==> config.mk <==
export PLATFORM = asap7
export DESIGN_NAME = ddr2_read_capture
export DESIGN_NICKNAME = d
export VERILOG_FILES = /design/src/rtl/ddr2_read_capture_pkg.sv /design/src/rtl/ddr2_rdcap_fifo.sv /design/src/rtl/ddr2_read_capture.sv
export SDC_FILE = /design/constraint.sdc
export NUM_CORES = 1
export LEC_CHECK = 0
export ABC_AREA = 1
export BUFFER_PORTS_ARGS = -buffer_cell BUFx3_ASAP7_75t_R
export CAP_MARGIN = 25
export CORE_MARGIN = 1.2
export CORE_UTILIZATION = 40
export CORNER = TC
export CTS_BUF_LIST = BUFx4_ASAP7_75t_R
export DETAILED_ROUTE_END_ITERATION = 7
export PLACE_DENSITY = 0.61
export SLEW_MARGIN = 20
export SYNTH_ARGS = -nofsm -noshare
export SYNTH_HDL_FRONTEND = slang
export SYNTH_HIERARCHICAL = 1
export SYNTH_MINIMUM_KEEP_SIZE = 0
export SYNTH_SLANG_ARGS = --single-unit
export TNS_END_PERCENT = 30
==> constraint.sdc <==
# times in ps, capacitances in fF
create_clock -name clk -period 422 [get_ports clk]
set_clock_uncertainty 10 [all_clocks]
set_input_delay 21.1 -clock clk [delete_from_list [all_inputs] [get_ports clk]]
set_output_delay 21.1 -clock clk [all_outputs]
set_load 1 [all_outputs]
==> src/rtl/ddr2_read_capture_pkg.sv <==
// Shared constants, types and helpers for the DDR2 read-return capture path.
package ddr2_read_capture_pkg;

    localparam int unsigned DDR2_DQ_W      = 16;
    localparam int unsigned DDR2_BL4       = 4;
    localparam int unsigned DDR2_BL8       = 8;
    localparam int unsigned DDR2_DEF_RL    = 8;
    localparam int unsigned DDR2_DEF_DEPTH = 16;
    localparam int unsigned BCNT_W         = $clog2(DDR2_BL8);

    typedef enum logic {
        ST_IDLE  = 1'b0,
        ST_BURST = 1'b1
    } cap_state_e;

    typedef struct packed {
        logic launch;
        logic bl8;
    } launch_t;

    // Word counter start value: the counter reaches 0 on the last word.
    function automatic logic [BCNT_W-1:0] burst_cnt_init(input logic bl8);
        return bl8 ? BCNT_W'(DDR2_BL8 - 1) : BCNT_W'(DDR2_BL4 - 1);
    endfunction

endpackage

==> src/rtl/ddr2_rdcap_fifo.sv <==
// Ring-buffer FIFO with exact occupancy; a push into a full FIFO is dropped
// unless a pop happens in the same cycle.
module ddr2_rdcap_fifo
    import ddr2_read_capture_pkg::*;
#(
    parameter int unsigned W     = DDR2_DQ_W + 1,
    parameter int unsigned DEPTH = DDR2_DEF_DEPTH
) (
    input  logic                     clk,
    input  logic                     reset,
    input  logic                     push_i,
    input  logic [W-1:0]             wdata_i,
    input  logic                     pop_i,
    output logic [W-1:0]             rdata_c,
    output logic                     empty_c,
    output logic                     full_c,
    output logic                     drop_c,
    output logic [$clog2(DEPTH):0]   count_o
);

    localparam int unsigned AW = $clog2(DEPTH);

    logic [W-1:0]  mem_q [DEPTH];
    logic [AW-1:0] wr_ptr_q;
    logic [AW-1:0] rd_ptr_q;
    logic [AW:0]   count_q;
    logic          do_push;
    logic          do_pop;

    assign empty_c = (count_q == '0);
    assign full_c  = (count_q == (AW+1)'(DEPTH));
    assign do_pop  = pop_i & ~empty_c;
    assign do_push = push_i & (~full_c | do_pop);
    assign drop_c  = push_i & full_c & ~do_pop;
    assign rdata_c = mem_q[rd_ptr_q];
    assign count_o = count_q;

    always_ff @(posedge clk) begin
        if (reset) begin
            wr_ptr_q <= '0;
            rd_ptr_q <= '0;
            count_q  <= '0;
            for (int i = 0; i < int'(DEPTH); i++) begin
                mem_q[i] <= '0;
            end
        end else begin
            if (do_push) begin
                mem_q[wr_ptr_q] <= wdata_i;
                wr_ptr_q        <= wr_ptr_q + AW'(1);
            end
            if (do_pop) begin
                rd_ptr_q <= rd_ptr_q + AW'(1);
            end
            if (do_push && !do_pop) begin
                count_q <= count_q + (AW+1)'(1);
            end else if (do_pop && !do_push) begin
                count_q <= count_q - (AW+1)'(1);
            end
        end
    end

endmodule

==> src/rtl/ddr2_read_capture.sv <==
// Read-burst capture: launch pipeline, burst FSM and sticky error flags feeding
// a read-data FIFO. Optional DQS phase check enabled by DDR2_RDCAP_DQS_CHECK_EN.
module ddr2_read_capture
    import ddr2_read_capture_pkg::*;
#(
    parameter int unsigned RL_CYCLES = DDR2_DEF_RL,
    parameter int unsigned DEPTH     = DDR2_DEF_DEPTH,
    parameter int unsigned DQ_W      = DDR2_DQ_W
) (
    input  logic                   clk,
    input  logic                   reset,
    input  logic                   ready,
    input  logic                   rd_issue,
    input  logic                   rd_bl8,
    input  logic [DQ_W-1:0]        dq_i,
    input  logic [1:0]             dqs_i,
    output logic [DQ_W-1:0]        rd_data,
    output logic                   rd_last,
    output logic                   rd_valid,
    input  logic                   rd_ready,
    output logic [$clog2(DEPTH):0] fifo_count,
    output logic                   overflow,
    output logic                   overlap_err,
    output logic                   dqs_err,
    input  logic                   clr_err
);

    // RL-1 register stages; the burst state register supplies the final cycle
    // so the first word is captured RL_CYCLES edges after the issue edge.
    launch_t [RL_CYCLES-2:0] pipe_q;
    logic                    launch_c;
    logic                    bl8_c;

    always_ff @(posedge clk) begin
        if (reset) begin
            pipe_q <= '0;
        end else begin
            pipe_q[0] <= '{launch: rd_issue & ready, bl8: rd_bl8};
            for (int unsigned i = 1; i < RL_CYCLES - 1; i++) begin
                pipe_q[i] <= pipe_q[i-1];
            end
        end
    end

    assign launch_c = pipe_q[RL_CYCLES-2].launch;
    assign bl8_c    = pipe_q[RL_CYCLES-2].bl8;

    cap_state_e        state_q, state_d;
    logic [BCNT_W-1:0] cnt_q, cnt_d;
    logic              push_c;
    logic              last_c;
    logic              overlap_set_c;

    always_ff @(posedge clk) begin
        if (reset) begin
            state_q <= ST_IDLE;
            cnt_q   <= '0;
        end else begin
            state_q <= state_d;
            cnt_q   <= cnt_d;
        end
    end

    always_comb begin
        state_d       = state_q;
        cnt_d         = cnt_q;
        push_c        = 1'b0;
        last_c        = 1'b0;
        overlap_set_c = 1'b0;
        case (state_q)
            ST_IDLE: begin
                if (launch_c) begin
                    state_d = ST_BURST;
                    cnt_d   = burst_cnt_init(bl8_c);
                end
            end
            ST_BURST: begin
                push_c = 1'b1;
                last_c = (cnt_q == '0);
                if (cnt_q == '0) begin
                    // A launch on the last word chains the next burst seamlessly.
                    if (launch_c) begin
                        cnt_d = burst_cnt_init(bl8_c);
                    end else begin
                        state_d = ST_IDLE;
                    end
                end else begin
                    cnt_d         = cnt_q - BCNT_W'(1);
                    overlap_set_c = launch_c;
                end
            end
            default: state_d = ST_IDLE;
        endcase
    end

    logic [DQ_W:0] fifo_rdata_c;
    logic          fifo_empty_c;
    logic          fifo_full_unused;
    logic          fifo_drop_c;

    ddr2_rdcap_fifo #(
        .W     (DQ_W + 1),
        .DEPTH (DEPTH)
    ) u_fifo (
        .clk     (clk),
        .reset   (reset),
        .push_i  (push_c),
        .wdata_i ({last_c, dq_i}),
        .pop_i   (rd_ready),
        .rdata_c (fifo_rdata_c),
        .empty_c (fifo_empty_c),
        .full_c  (fifo_full_unused),
        .drop_c  (fifo_drop_c),
        .count_o (fifo_count)
    );

    assign rd_data  = fifo_rdata_c[DQ_W-1:0];
    assign rd_last  = fifo_rdata_c[DQ_W];
    assign rd_valid = ~fifo_empty_c;

    logic overflow_q;
    logic overlap_q;

    always_ff @(posedge clk) begin
        if (reset) begin
            overflow_q <= 1'b0;
            overlap_q  <= 1'b0;
        end else begin
            overflow_q <= fifo_drop_c | (overflow_q & ~clr_err);
            overlap_q  <= overlap_set_c | (overlap_q & ~clr_err);
        end
    end

    assign overflow    = overflow_q;
    assign overlap_err = overlap_q;

`ifdef DDR2_RDCAP_DQS_CHECK_EN
    // Expected strobe: 11 on a burst's first word, then alternating 00/11.
    logic [1:0] dqs_exp_q, dqs_exp_d;
    logic       dqs_set_c;
    logic       dqs_err_q;

    always_comb begin
        dqs_exp_d = dqs_exp_q;
        dqs_set_c = push_c && (dqs_i != dqs_exp_q);
        if (push_c) begin
            dqs_exp_d = ~dqs_exp_q;
        end
        if (launch_c && (state_q == ST_IDLE || cnt_q == '0)) begin
            dqs_exp_d = 2'b11;
        end
    end

    always_ff @(posedge clk) begin
        if (reset) begin
            dqs_exp_q <= 2'b11;
            dqs_err_q <= 1'b0;
        end else begin
            dqs_exp_q <= dqs_exp_d;
            dqs_err_q <= dqs_set_c | (dqs_err_q & ~clr_err);
        end
    end

    assign dqs_err = dqs_err_q;
`else
    logic unused_dqs;
    assign unused_dqs = ^dqs_i;
    assign dqs_err    = 1'b0;
`endif

endmodule

==> key figures, run 1 <==
Floorplan
  – Die Width: 24.6 µm
  – Row count: 81
  – Die area: roughly 600 µm²
  – I/O Pins: 51
  – Initial Util: roughly two fifths
  – Core area: 483 µm²
  – Die extent in y: 24.6 µm

Setup path
  – R2R depth: 8
  – CP dominant cell by count: AO21x1
  – Worst-path fanout max: 8
  – Crit end category: primary output
  – Worst R2R End: u_fifo/mem_q[7][10]
  – Critical path data required time: 391 ps
  – CP max stage delay: 73 ps
  – CP Capture Point: rd_data[6]
  – Worst path cell trace: BUFx12f -> INVx11 -> BUFx24 -> AO21x1 -> AO21x1 -> AND3x1 -> NOR2x1 -> AO32x1 -> BUFx3
  – CP startpoint kind: register
  – Worst path slowest cell: DFFHQNx3
  – Reg2reg start: state_q
  – Arrival time worst endpoint: 387 ps
  – Reg2Reg Setup Slack: 24 ps
  – CP Class: register to primary output

Cells and area
  – Filler instances: 2277
  – Multi-input gate area: just over 90 µm²
  – Register area: 90.2 µm²
  – Layout Utilization: 44.1%
  – Share of post-route cells with drive strength above 1: 21.5%
  – Final Non-Filler Cells: around 1500
  – Number of antenna diodes: 0
  – Layout area overhead: 8.59%
  – Nets: 1376

Place
  – Detail Placement HPWL: 2660 µm
  – Placed Cells: roughly 1400
  – GP Congestion: 0.541
  – Port Buf Inserts: 47

STA
  – Max-slew violations: 0
  – Crit path time final: about 420 ps
  – RSZ-0062 raised after global routing: true
  – Worst-margin pin slew: 208 ps
  – Final setup vio count: 0
  – Max transition margin: 35.0%
  – Peak Freq: 2390 MHz
  – Period Utilization, post-route: 99.2%
  – Final Hold Fails: 0

Logic synthesis
  – Area leader, netlist: DFFHQNx1
  – Cells after Synth: 1272
  – Synth Warn #: 33
  – Post-Syn Area per Cell: 0.154 µm²
  – Main flop type after synthesis: DFFHQNx1
  – Yosys top cell area share: 45.9%
  – Largest cells by area after synthesis: DFFHQNx1 46%, OAI22x1 20%, AO21x1 8.3%
  – Most numerous cell in the Yosys netlist: DFFHQNx1
  – Post-Syn Area: 196 µm²
  – Synth cell types: 31
  – Seq cells post-synth: ~310
  – Sequential-to-total area share from yosys stat: 45.9%
  – Synth top cells by count: 309 x DFFHQNx1, 272 x OAI22x1, 187 x AO21x1
  – Ys async rst share: 0%
  – Syn nets: between 1000 and 1500

GRT
  – Number of global-route vias before repair: about 12000
  – Congestion Overflow GR: 0
  – All-Layer GR Usage: 8.64%
  – Largest net degree at the start of global routing: 69
  – Global-route wire length before repair: 6700 µm

Detailed routing
  – Vias/cell: ~8.4
  – DRT iter0 DRCs: 199
  – # DRC: 0
  – Vias: 12900
  – Routed len/inst: 2.89 µm
  – Total Wirelength: between 4000 and 5000 µm
  – TritonRoute pass-1 iters: 4
  – ANT nets after route: 0

Power and ir drop
  – Pleak: 0.190 µW
  – PD cells: around 10000 mW/mm²
  – Max IR drop VDD: 3870 µV

Clock network
  – CTS H-tree lvls: 2
  – Clk buf depth: 3
  – CTS tree: done
  – Reg clk slew, reported paths: 18 ps
  – Worst skew pair latency: 100 ps
  – Num CTS Buffers: 52
  – CTS sink cnt: 309
  – Clock root cell: BUFx4

Job
  – Max-cap viol count: 0

Run status
  – Status: completed

Min path
  – Min-Delay Path Class: input pin to register
  – Worst Hold Path Cells: 3
-- power breakdown --
part / leakage [µW] / switching [µW] / internal (µW)
Clock: 0.00883 / 302 / 301
Sequential: 0.0678 / 16.1 / 884
Combinational: 0.113 / 353 / 306
Total: 0.190 / 671 / 1490
-- layout make-up --
| class | instances | share of cell area, % |
|---|---|---|
| clock buffers | 71 | 3.40 |
| clock inverters | 7 | 0.192 |
| inverters | 52 | 1.20 |
| multi-input cells | 786 | 42.9 |
| flip-flops and latches | 309 | 42.3 |
| well taps | 162 | 2.22 |
| tie cells | 1 | 0.0205 |
| repair buffers | 146 | 7.67 |
| repair inverters | 2 | 0.103 |
-- flip-flops by register name (all words and copies together) (netlist names), named ones only --
name / cells
u_fifo/mem_q: 272
overflow: 1
pipe_q: 12
u_fifo/count_o: 5
launch_c: 1
bl8_c: 1
u_fifo/wr_ptr_q: 4
overlap_err: 1
u_fifo/rd_ptr_q: 4
cnt_q: 3
state_q: 1
-- worst max-delay path, delay by kind of cell (launching register included) --
kind / cells / cell delay (ps)
AND/OR/NAND/NOR: 2 / 42
buffers and inverters: 4 / 89
AO/OA/AOI/OAI: 3 / 76
flip-flops: 1 / 73
-- stage by stage --
step / hold slack, ps / setup slack (ps) / area, µm² / total power (µW) / setup TNS [ps]
6_report: 4.79 / 3.55 / 213 / 2160 / 0
5_1_grt: 1.42 / -14.2 / 213 / 2230 / -176
4_1_cts: 0.0644 / -1.29 / 212 / 2160 / -1.78
3_5_place_dp: 29.7 / 23.0 / 197 / 1480 / 0
3_3_place_gp: 29.6 / 28.0 / 197 / 1480 / 0
2_1_floorplan: 13.7 / 56.5 / 196 / 1380 / 0
-- routing by layer --
metal	up-vias	track usage (%)	wire length, µm
M5	0	1.92	96
M1	4809	-	-
M6	0	0	0
M4	91	1.78	324
M3	596	17.7	2210
M7	-	0	0
M2	7377	20.6	1810
-- timing repair --
action / CTS / global route
gates cloned: 10 / 2
hold endpoints to repair: 74 / 7
setup buffers: 9 / 7
pin swaps: 7 / 17
resized for setup: 31 / 16
endpoints found under the setup margin: 17 / 42
hold buffers: 34 / 4
-- cells by family after synthesis --
family / share of synthesized area, %
XOR/XNOR: 0.163
other: 0.0223
AND/OR/NAND/NOR: 9.20
adder cells (fa/ha/maj): 0.171
flip-flops: 45.9
buffers and inverters: 7.50
AO/OA/AOI/OAI: 37.0
-- cell usage in the layout (no fill, tap or decap), types with 3 or more instances in the layout --
master,synthesis,final
DFFHQNx1,309,306
OAI22x1,272,272
AO21x1,187,187
AOI21x1,110,110
BUFx3,21,85
BUFx4,0,72
OR3x1,53,53
INVx1,50,48
BUFx2,80,38
NOR2x1,35,35
NAND2x2,27,27
NAND2x1,20,20
AND3x1,23,20
AO32x1,17,17
OA21x2,16,16
AND2x2,8,8
BUFx12f,12,8
INVx2,0,7
BUFx16f,0,7
NAND3x1,5,5
BUFx6f,10,3
AND3x2,0,3
-- how the worst min path moves through the flow --
stage,start,endpoint
floorplan,rd_issue,pipe_q[1]
global placement,rd_issue,pipe_q[1]
detailed placement,rd_issue,pipe_q[1]
CTS,dq_i[9],u_fifo/mem_q[0][9]
global route,dq_i[8],u_fifo/mem_q[0][8]
finish,dq_i[8],u_fifo/mem_q[3][8]
Power figures use the tool's default switching activity.
==> run 2: changes to the inputs <==
CORE_ASPECT_RATIO = 0.75   (was default)
==> key figures, run 2 (synthesized netlist as in run 1, its figures left out) <==
Run status
  – Status: finished with violations (was completed)
  – Failing checks: negative setup slack

Cells and area
  – Layout area overhead: 8.34% (was 8.59%)
  – Register area: 90.2 µm² (unchanged)
  – Share of post-route cells with drive strength above 1: 21.9% (was 21.5%)
  – Layout Utilization: 44.1% (about the same)
  – Largest Register: u_fifo/mem_q (unchanged)
  – Number of antenna diodes: 0 (unchanged)
  – Nets: 1367 (was 1376)
  – Filler instances: 2286 (was 2277)
  – Most common cell after layout, fill and taps aside: DFFHQNx1 (unchanged)
  – Design Area, Final: 213 µm² (about the same)
  – Largest register FFs: 272 (unchanged)
  – Commonest non-fill, non-tap cells in the layout: 306 x DFFHQNx1, 272 x OAI22x1, 187 x AO21x1 (unchanged)
  – Multi-input gate area: 91.7 µm² (was 91.5 µm²)

Clock network
  – CTS sink cnt: 309 (unchanged)
  – CTS H-tree lvls: 2 (unchanged)
  – Reg clk slew, reported paths: 17 ps (was 18 ps)
  – CTS tree: done (unchanged)
  – Clk buf depth: 3 (unchanged)
  – Worst skew pair latency: 99 ps (was 100 ps)
  – Num CTS Buffers: 53 (was 52)
  – Clock root cell: BUFx4 (unchanged)

Power and ir drop
  – Pleak: 0.187 µW (was 0.190 µW)
  – Sw Share: 30.9% (was 31.0%)
  – Max IR drop VDD: 3250 µV (was 3870 µV)
  – Clk pwr share: 30.0% (was 27.9%)
  – Net switching power: 678 µW (was 671 µW)
  – Comb pwr share: 29.0% (was 30.5%)
  – P_int: 1520 µW (was 1490 µW)
  – Seq pwr share: 41.1% (was 41.6%)
  – PD cells: 10300 mW/mm² (was 10100 mW/mm²)

GRT
  – M4 GRT Util: 2.72% (was 1.78%)
  – All-Layer GR Usage: 8.88% (was 8.64%)
  – Number of global-route vias before repair: 11400 (was 12000)
  – Largest net degree at the start of global routing: 69 (unchanged)
  – Global-route wire length before repair: 6710 µm (was 6700 µm)
  – M2 usage: 23.3% (was 20.6%)
  – GR peak layer: M2 (unchanged)
  – M3 Usage GRT: 15.8% (was 17.7%)
  – Congestion Overflow GR: 0 (unchanged)

Detailed routing
  – DRT iter0 DRCs: 161 (was 199)
  – Vias/cell: 8.49 (was 8.38)
  – ANT nets after route: 0 (unchanged)
  – TritonRoute pass-1 iters: 3 (was 4)
  – # DRC: 0 (unchanged)
  – Routed len/inst: 2.99 µm (was 2.89 µm)
  – Vias: 13200 (was 12900)
  – Total Wirelength: 4640 µm (was 4430 µm)

Setup path
  – Worst-path fanout max: 58 (was 8)
  – Arrival time worst endpoint: 399 ps (was 387 ps)
  – Critical path data required time: 391 ps (about the same)
  – CP startpoint kind: register (unchanged)
  – CP max stage delay: 83 ps (was 73 ps)
  – Worst path slowest cell: DFFHQNx3 (unchanged)
  – Crit end category: primary output (unchanged)
  – CP Class: register to primary output (unchanged)
  – Worst path cell trace: BUFx3 -> BUFx16f -> AO21x1 -> AO21x1 -> AND3x1 -> NOR2x1 -> AO32x1 -> BUFx3 (was BUFx12f -> INVx11 -> BUFx24 -> AO21x1 -> AO21x1 -> AND3x1 -> NOR2x1 -> AO32x1 -> BUFx3)

STA
  – RSZ-0062 raised after global routing: true (unchanged)
  – Max transition margin: 30.9% (was 35.0%)
  – Crit path time final: 430 ps (was 418 ps)
  – Final WS setup: -8.43 ps (was 3.55 ps)
  – Final setup vio count: 11 (was 0)
  – Period Utilization, post-route: 102% (was 99.2%)
  – Hold slack: 6.35 ps (was 4.79 ps)
  – Worst-margin pin slew: 221 ps (was 208 ps)
  – Max-slew violations: 0 (unchanged)
  – Peak Freq: 2320 MHz (was 2390 MHz)
  – Final Hold Fails: 0 (unchanged)

Floorplan
  – Die Width: 28.0 µm (was 24.6 µm)
  – Row count: 70 (was 81)
  – Core area: 482 µm² (was 483 µm²)
  – Die area: 604 µm² (was 603 µm²)
  – Die extent in y: 21.6 µm (was 24.6 µm)
  – I/O Pins: 51 (unchanged)
  – Initial Util: 40.7% (was 40.6%)

Place
  – Placed Area: 197 µm² (about the same)
  – GP Congestion: 0.551 (was 0.541)
  – Setup Slack @ Placement: 25.1 ps (was 23.0 ps)
  – Port Buf Inserts: 47 (unchanged)
  – Detail Placement HPWL: 2710 µm (was 2660 µm)

Min path
  – Min-Delay Path Class: input pin to register (unchanged)

Job
  – Max-cap viol count: 0 (unchanged)
run 2: worst paths after layout:
check / from / endpoint / cells past startpoint / slack [ps]
min reg2reg: pipe_q[5] / pipe_q[7] / 1 / 34
min: dq_i[14] / u_fifo/mem_q[3][14] / 3 / 6
max: register / rd_data[15] / 8 / -8
max reg2reg: state_q / u_fifo/mem_q[0][10] / 8 / 11
run 2: power by group through the flow:
stage          Sequential [µW]  Clock (µW)  Combinational, µW
2_1_floorplan              927           0                453
3_3_place_gp               932           0                546
3_5_place_dp               933           0                545
4_1_cts                    902         663                574
5_1_grt                    902         695                661
6_report                   902         658                636
run 2: routing by layer:
metal	wire length, µm	vias up
M7	0	-
M3	2010	819
M4	514	115
M1	-	4802
M5	97	0
M6	0	0
M2	2020	7448
run 2: layout make-up:
cell class	instances	share of cell area, %
Clock inverter	8	0.219
Tap cell	176	2.41
Timing Repair Buffer	136	6.62
Multi-Input combinational cell	786	43.1
Inverter	52	1.16
Tie cell	1	0.0206
Clock buffer	82	3.94
Timing Repair inverter	2	0.103
Sequential cell	309	42.4
run 2: critical path: cells and delay by family (launching register included):
kind | cells | cell delay, ps
AO/OA/AOI/OAI | 3 | 79
buffers and inverters | 3 | 78
flip-flops | 1 | 83
AND/OR/NAND/NOR | 2 | 45
run 2: what timing repair did:
action | in CTS | in global routing
setup buffers | 6 | 17
setup endpoints to repair | 17 | 28
hold buffers | 27 | 0
pin swaps | 0 | 15
cloned | 2 | 4
endpoints found under the hold margin | 41 | 0
gates resized for setup | 21 | 34
run 2: per-stage QoR:
step                instances  total power [µW]  setup TNS (ps)
finish                   1552              2200           -39.1
global route             1552              2260            -267
CTS                      1531              2140           -46.1
detailed placement       1406              1480               0
global placement         1406              1480               0
floorplan                1272              1380               0
==> run 3: changes to the inputs <==
TNS_END_PERCENT = default   (was 30)
==> key figures, run 3 (synthesized netlist as in run 1, its figures left out) <==
Floorplan
  – Initial Util: 40.7% (unchanged)
  – Row count: 70 (unchanged)
  – Die area: 604 µm² (unchanged)
  – Die extent in y: 21.6 µm (unchanged)
  – Core area: 482 µm² (unchanged)
  – I/O Pins: 51 (unchanged)
  – Die Width: 28.0 µm (unchanged)

STA
  – Period Utilization, post-route: 102% (about the same)
  – Final WS setup: -10.3 ps (was -8.43 ps)
  – Max-slew violations: 0 (unchanged)
  – Crit path time final: 432 ps (was 430 ps)
  – RSZ-0062 raised after global routing: true (unchanged)
  – Final Hold Fails: 0 (unchanged)
  – Peak Freq: 2310 MHz (was 2320 MHz)
  – Max transition margin: 29.8% (was 30.9%)
  – Worst-margin pin slew: 225 ps (was 221 ps)
  – Hold slack: 6.73 ps (was 6.35 ps)
  – Final setup vio count: 11 (unchanged)

Detailed routing
  – Total Wirelength: 4640 µm (about the same)
  – Routed len/inst: 2.98 µm (was 2.99 µm)
  – Vias/cell: 8.46 (was 8.49)
  – DRT iter0 DRCs: 188 (was 161)
  – Vias: 13200 (about the same)
  – TritonRoute pass-1 iters: 3 (unchanged)
  – ANT nets after route: 0 (unchanged)
  – # DRC: 0 (unchanged)

Min path
  – Min-Delay Path Class: input pin to register (unchanged)

Place
  – Setup Slack @ Placement: 25.1 ps (unchanged)
  – Placed Cells: 1406 (unchanged)
  – Port Buf Inserts: 47 (unchanged)
  – Detail Placement HPWL: 2710 µm (unchanged)
  – GP Congestion: 0.551 (unchanged)

Clock network
  – Clk buf depth: 3 (unchanged)
  – Num CTS Buffers: 53 (unchanged)
  – CTS tree: done (unchanged)
  – Reg clk slew, reported paths: 18 ps (was 17 ps)
  – CTS sink cnt: 309 (unchanged)
  – Worst skew pair latency: 99 ps (about the same)
  – Clock root cell: BUFx4 (unchanged)
  – CTS H-tree lvls: 2 (unchanged)

Cells and area
  – Most common cell after layout, fill and taps aside: DFFHQNx1 (unchanged)
  – Multi-input gate area: 91.7 µm² (about the same)
  – Layout area overhead: 8.65% (was 8.34%)
  – Number of antenna diodes: 0 (unchanged)
  – Filler instances: 2293 (was 2286)
  – Share of post-route cells with drive strength above 1: 22.0% (was 21.9%)
  – Layout Utilization: 44.3% (was 44.1%)
  – Largest Register: u_fifo/mem_q (unchanged)
  – Nets: 1371 (was 1367)
  – Largest register FFs: 272 (unchanged)
  – Final Non-Filler Cells: 1556 (was 1552)
  – Register area: 90.2 µm² (unchanged)
  – Commonest non-fill, non-tap cells in the layout: 306 x DFFHQNx1, 272 x OAI22x1, 187 x AO21x1 (unchanged)

GRT
  – All-Layer GR Usage: 8.88% (unchanged)
  – Global-route wire length before repair: 6710 µm (unchanged)
  – Number of global-route vias before repair: 11400 (about the same)
  – Congestion Overflow GR: 0 (unchanged)
  – Largest net degree at the start of global routing: 69 (unchanged)

Power and ir drop
  – Power Total: 2200 µW (about the same)
  – Max IR drop VDD: 3230 µV (was 3250 µV)
  – Seq pwr share: 41.1% (about the same)
  – Clk pwr share: 29.9% (was 30.0%)
  – PD cells: 10300 mW/mm² (about the same)
  – Pleak: 0.188 µW (was 0.187 µW)
  – Net switching power: 679 µW (was 678 µW)
  – Sw Share: 30.9% (about the same)
  – Comb pwr share: 29.0% (about the same)
  – P_int: 1520 µW (about the same)

Setup path
  – Worst-path fanout max: 58 (unchanged)
  – Worst path cell trace: BUFx3 -> BUFx16f -> AO21x1 -> AO21x1 -> AND3x1 -> NOR2x1 -> AO32x1 -> BUFx3 (unchanged)
  – Crit end category: primary output (unchanged)
  – CP Class: register to primary output (unchanged)
  – Worst path slowest cell: DFFHQNx3 (unchanged)
  – Critical path data required time: 391 ps (about the same)
  – CP max stage delay: 83 ps (about the same)
  – CP startpoint kind: register (unchanged)
  – Arrival time worst endpoint: 401 ps (was 399 ps)

Run status
  – Failing checks: negative setup slack (unchanged)
  – Status: finished with violations (unchanged)

Job
  – Max-cap viol count: 0 (unchanged)
-- run 3: per-layer routing --
layer | vias up | GRT usage (%) | routed length, µm
M1 | 4810 | - | -
M2 | 7413 | 23.3 | 2020
M3 | 827 | 15.8 | 2000
M4 | 118 | 2.72 | 534
M5 | 0 | 1.60 | 94
M6 | 0 | 0 | 0
M7 | - | 0 | 0
-- run 3: repair_timing --
action / in CTS / in global routing
hold buffers: 27 / 0
setup buffers: 6 / 21
pin swaps: 0 / 20
hold endpoints to repair: 41 / 0
endpoints found under the setup margin: 17 / 28
gates resized for setup: 22 / 34
gates cloned: 2 / 4
-- run 3: final timing paths --
kind                                start                   to  slack (ps)  cells past startpoint
worst max-delay path             register          rd_data[15]         -10                      8
worst min-delay path              dq_i[7]   u_fifo/mem_q[0][7]           7                      3
worst max register to register    state_q  u_fifo/mem_q[0][10]          11                      8
worst min register to register  pipe_q[5]            pipe_q[7]          34                      1
-- run 3: layout make-up --
type                            instances  share of cell area [%]
Tap cell                              176                    2.41
Tie cell                                1                  0.0205
Inverter                               52                    1.16
Timing Repair inverter                  3                   0.130
Clock buffer                           82                    3.92
Multi-Input combinational cell        786                    43.0
Clock inverter                          8                   0.219
Sequential cell                       309                    42.3
Timing Repair Buffer                  139                    6.87
-- run 3: per-stage QoR --
step / area [µm²] / setup TNS (ps)
after CTS: 209 / -43.1
after global placement: 197 / 0
after floorplan: 196 / 0
final: 213 / -50.0
after global routing: 213 / -263
after detailed placement: 197 / 0
-- run 3: power by group through the flow --
stage               Combinational, µW  Sequential (µW)  Clock [µW]
floorplan                         453              927           0
global placement                  546              932           0
detailed placement                545              933           0
CTS                               575              902         663
global route                      662              902         695
finish                            637              902         657
-- run 3: worst max-delay path: cells and delay by family, from the launching register on --
| kind | cells | cell delay (ps) |
|---|---|---|
| AND/OR/NAND/NOR | 2 | 45 |
| flip-flops | 1 | 83 |
| buffers and inverters | 3 | 78 |
| AO/OA/AOI/OAI | 3 | 80 |
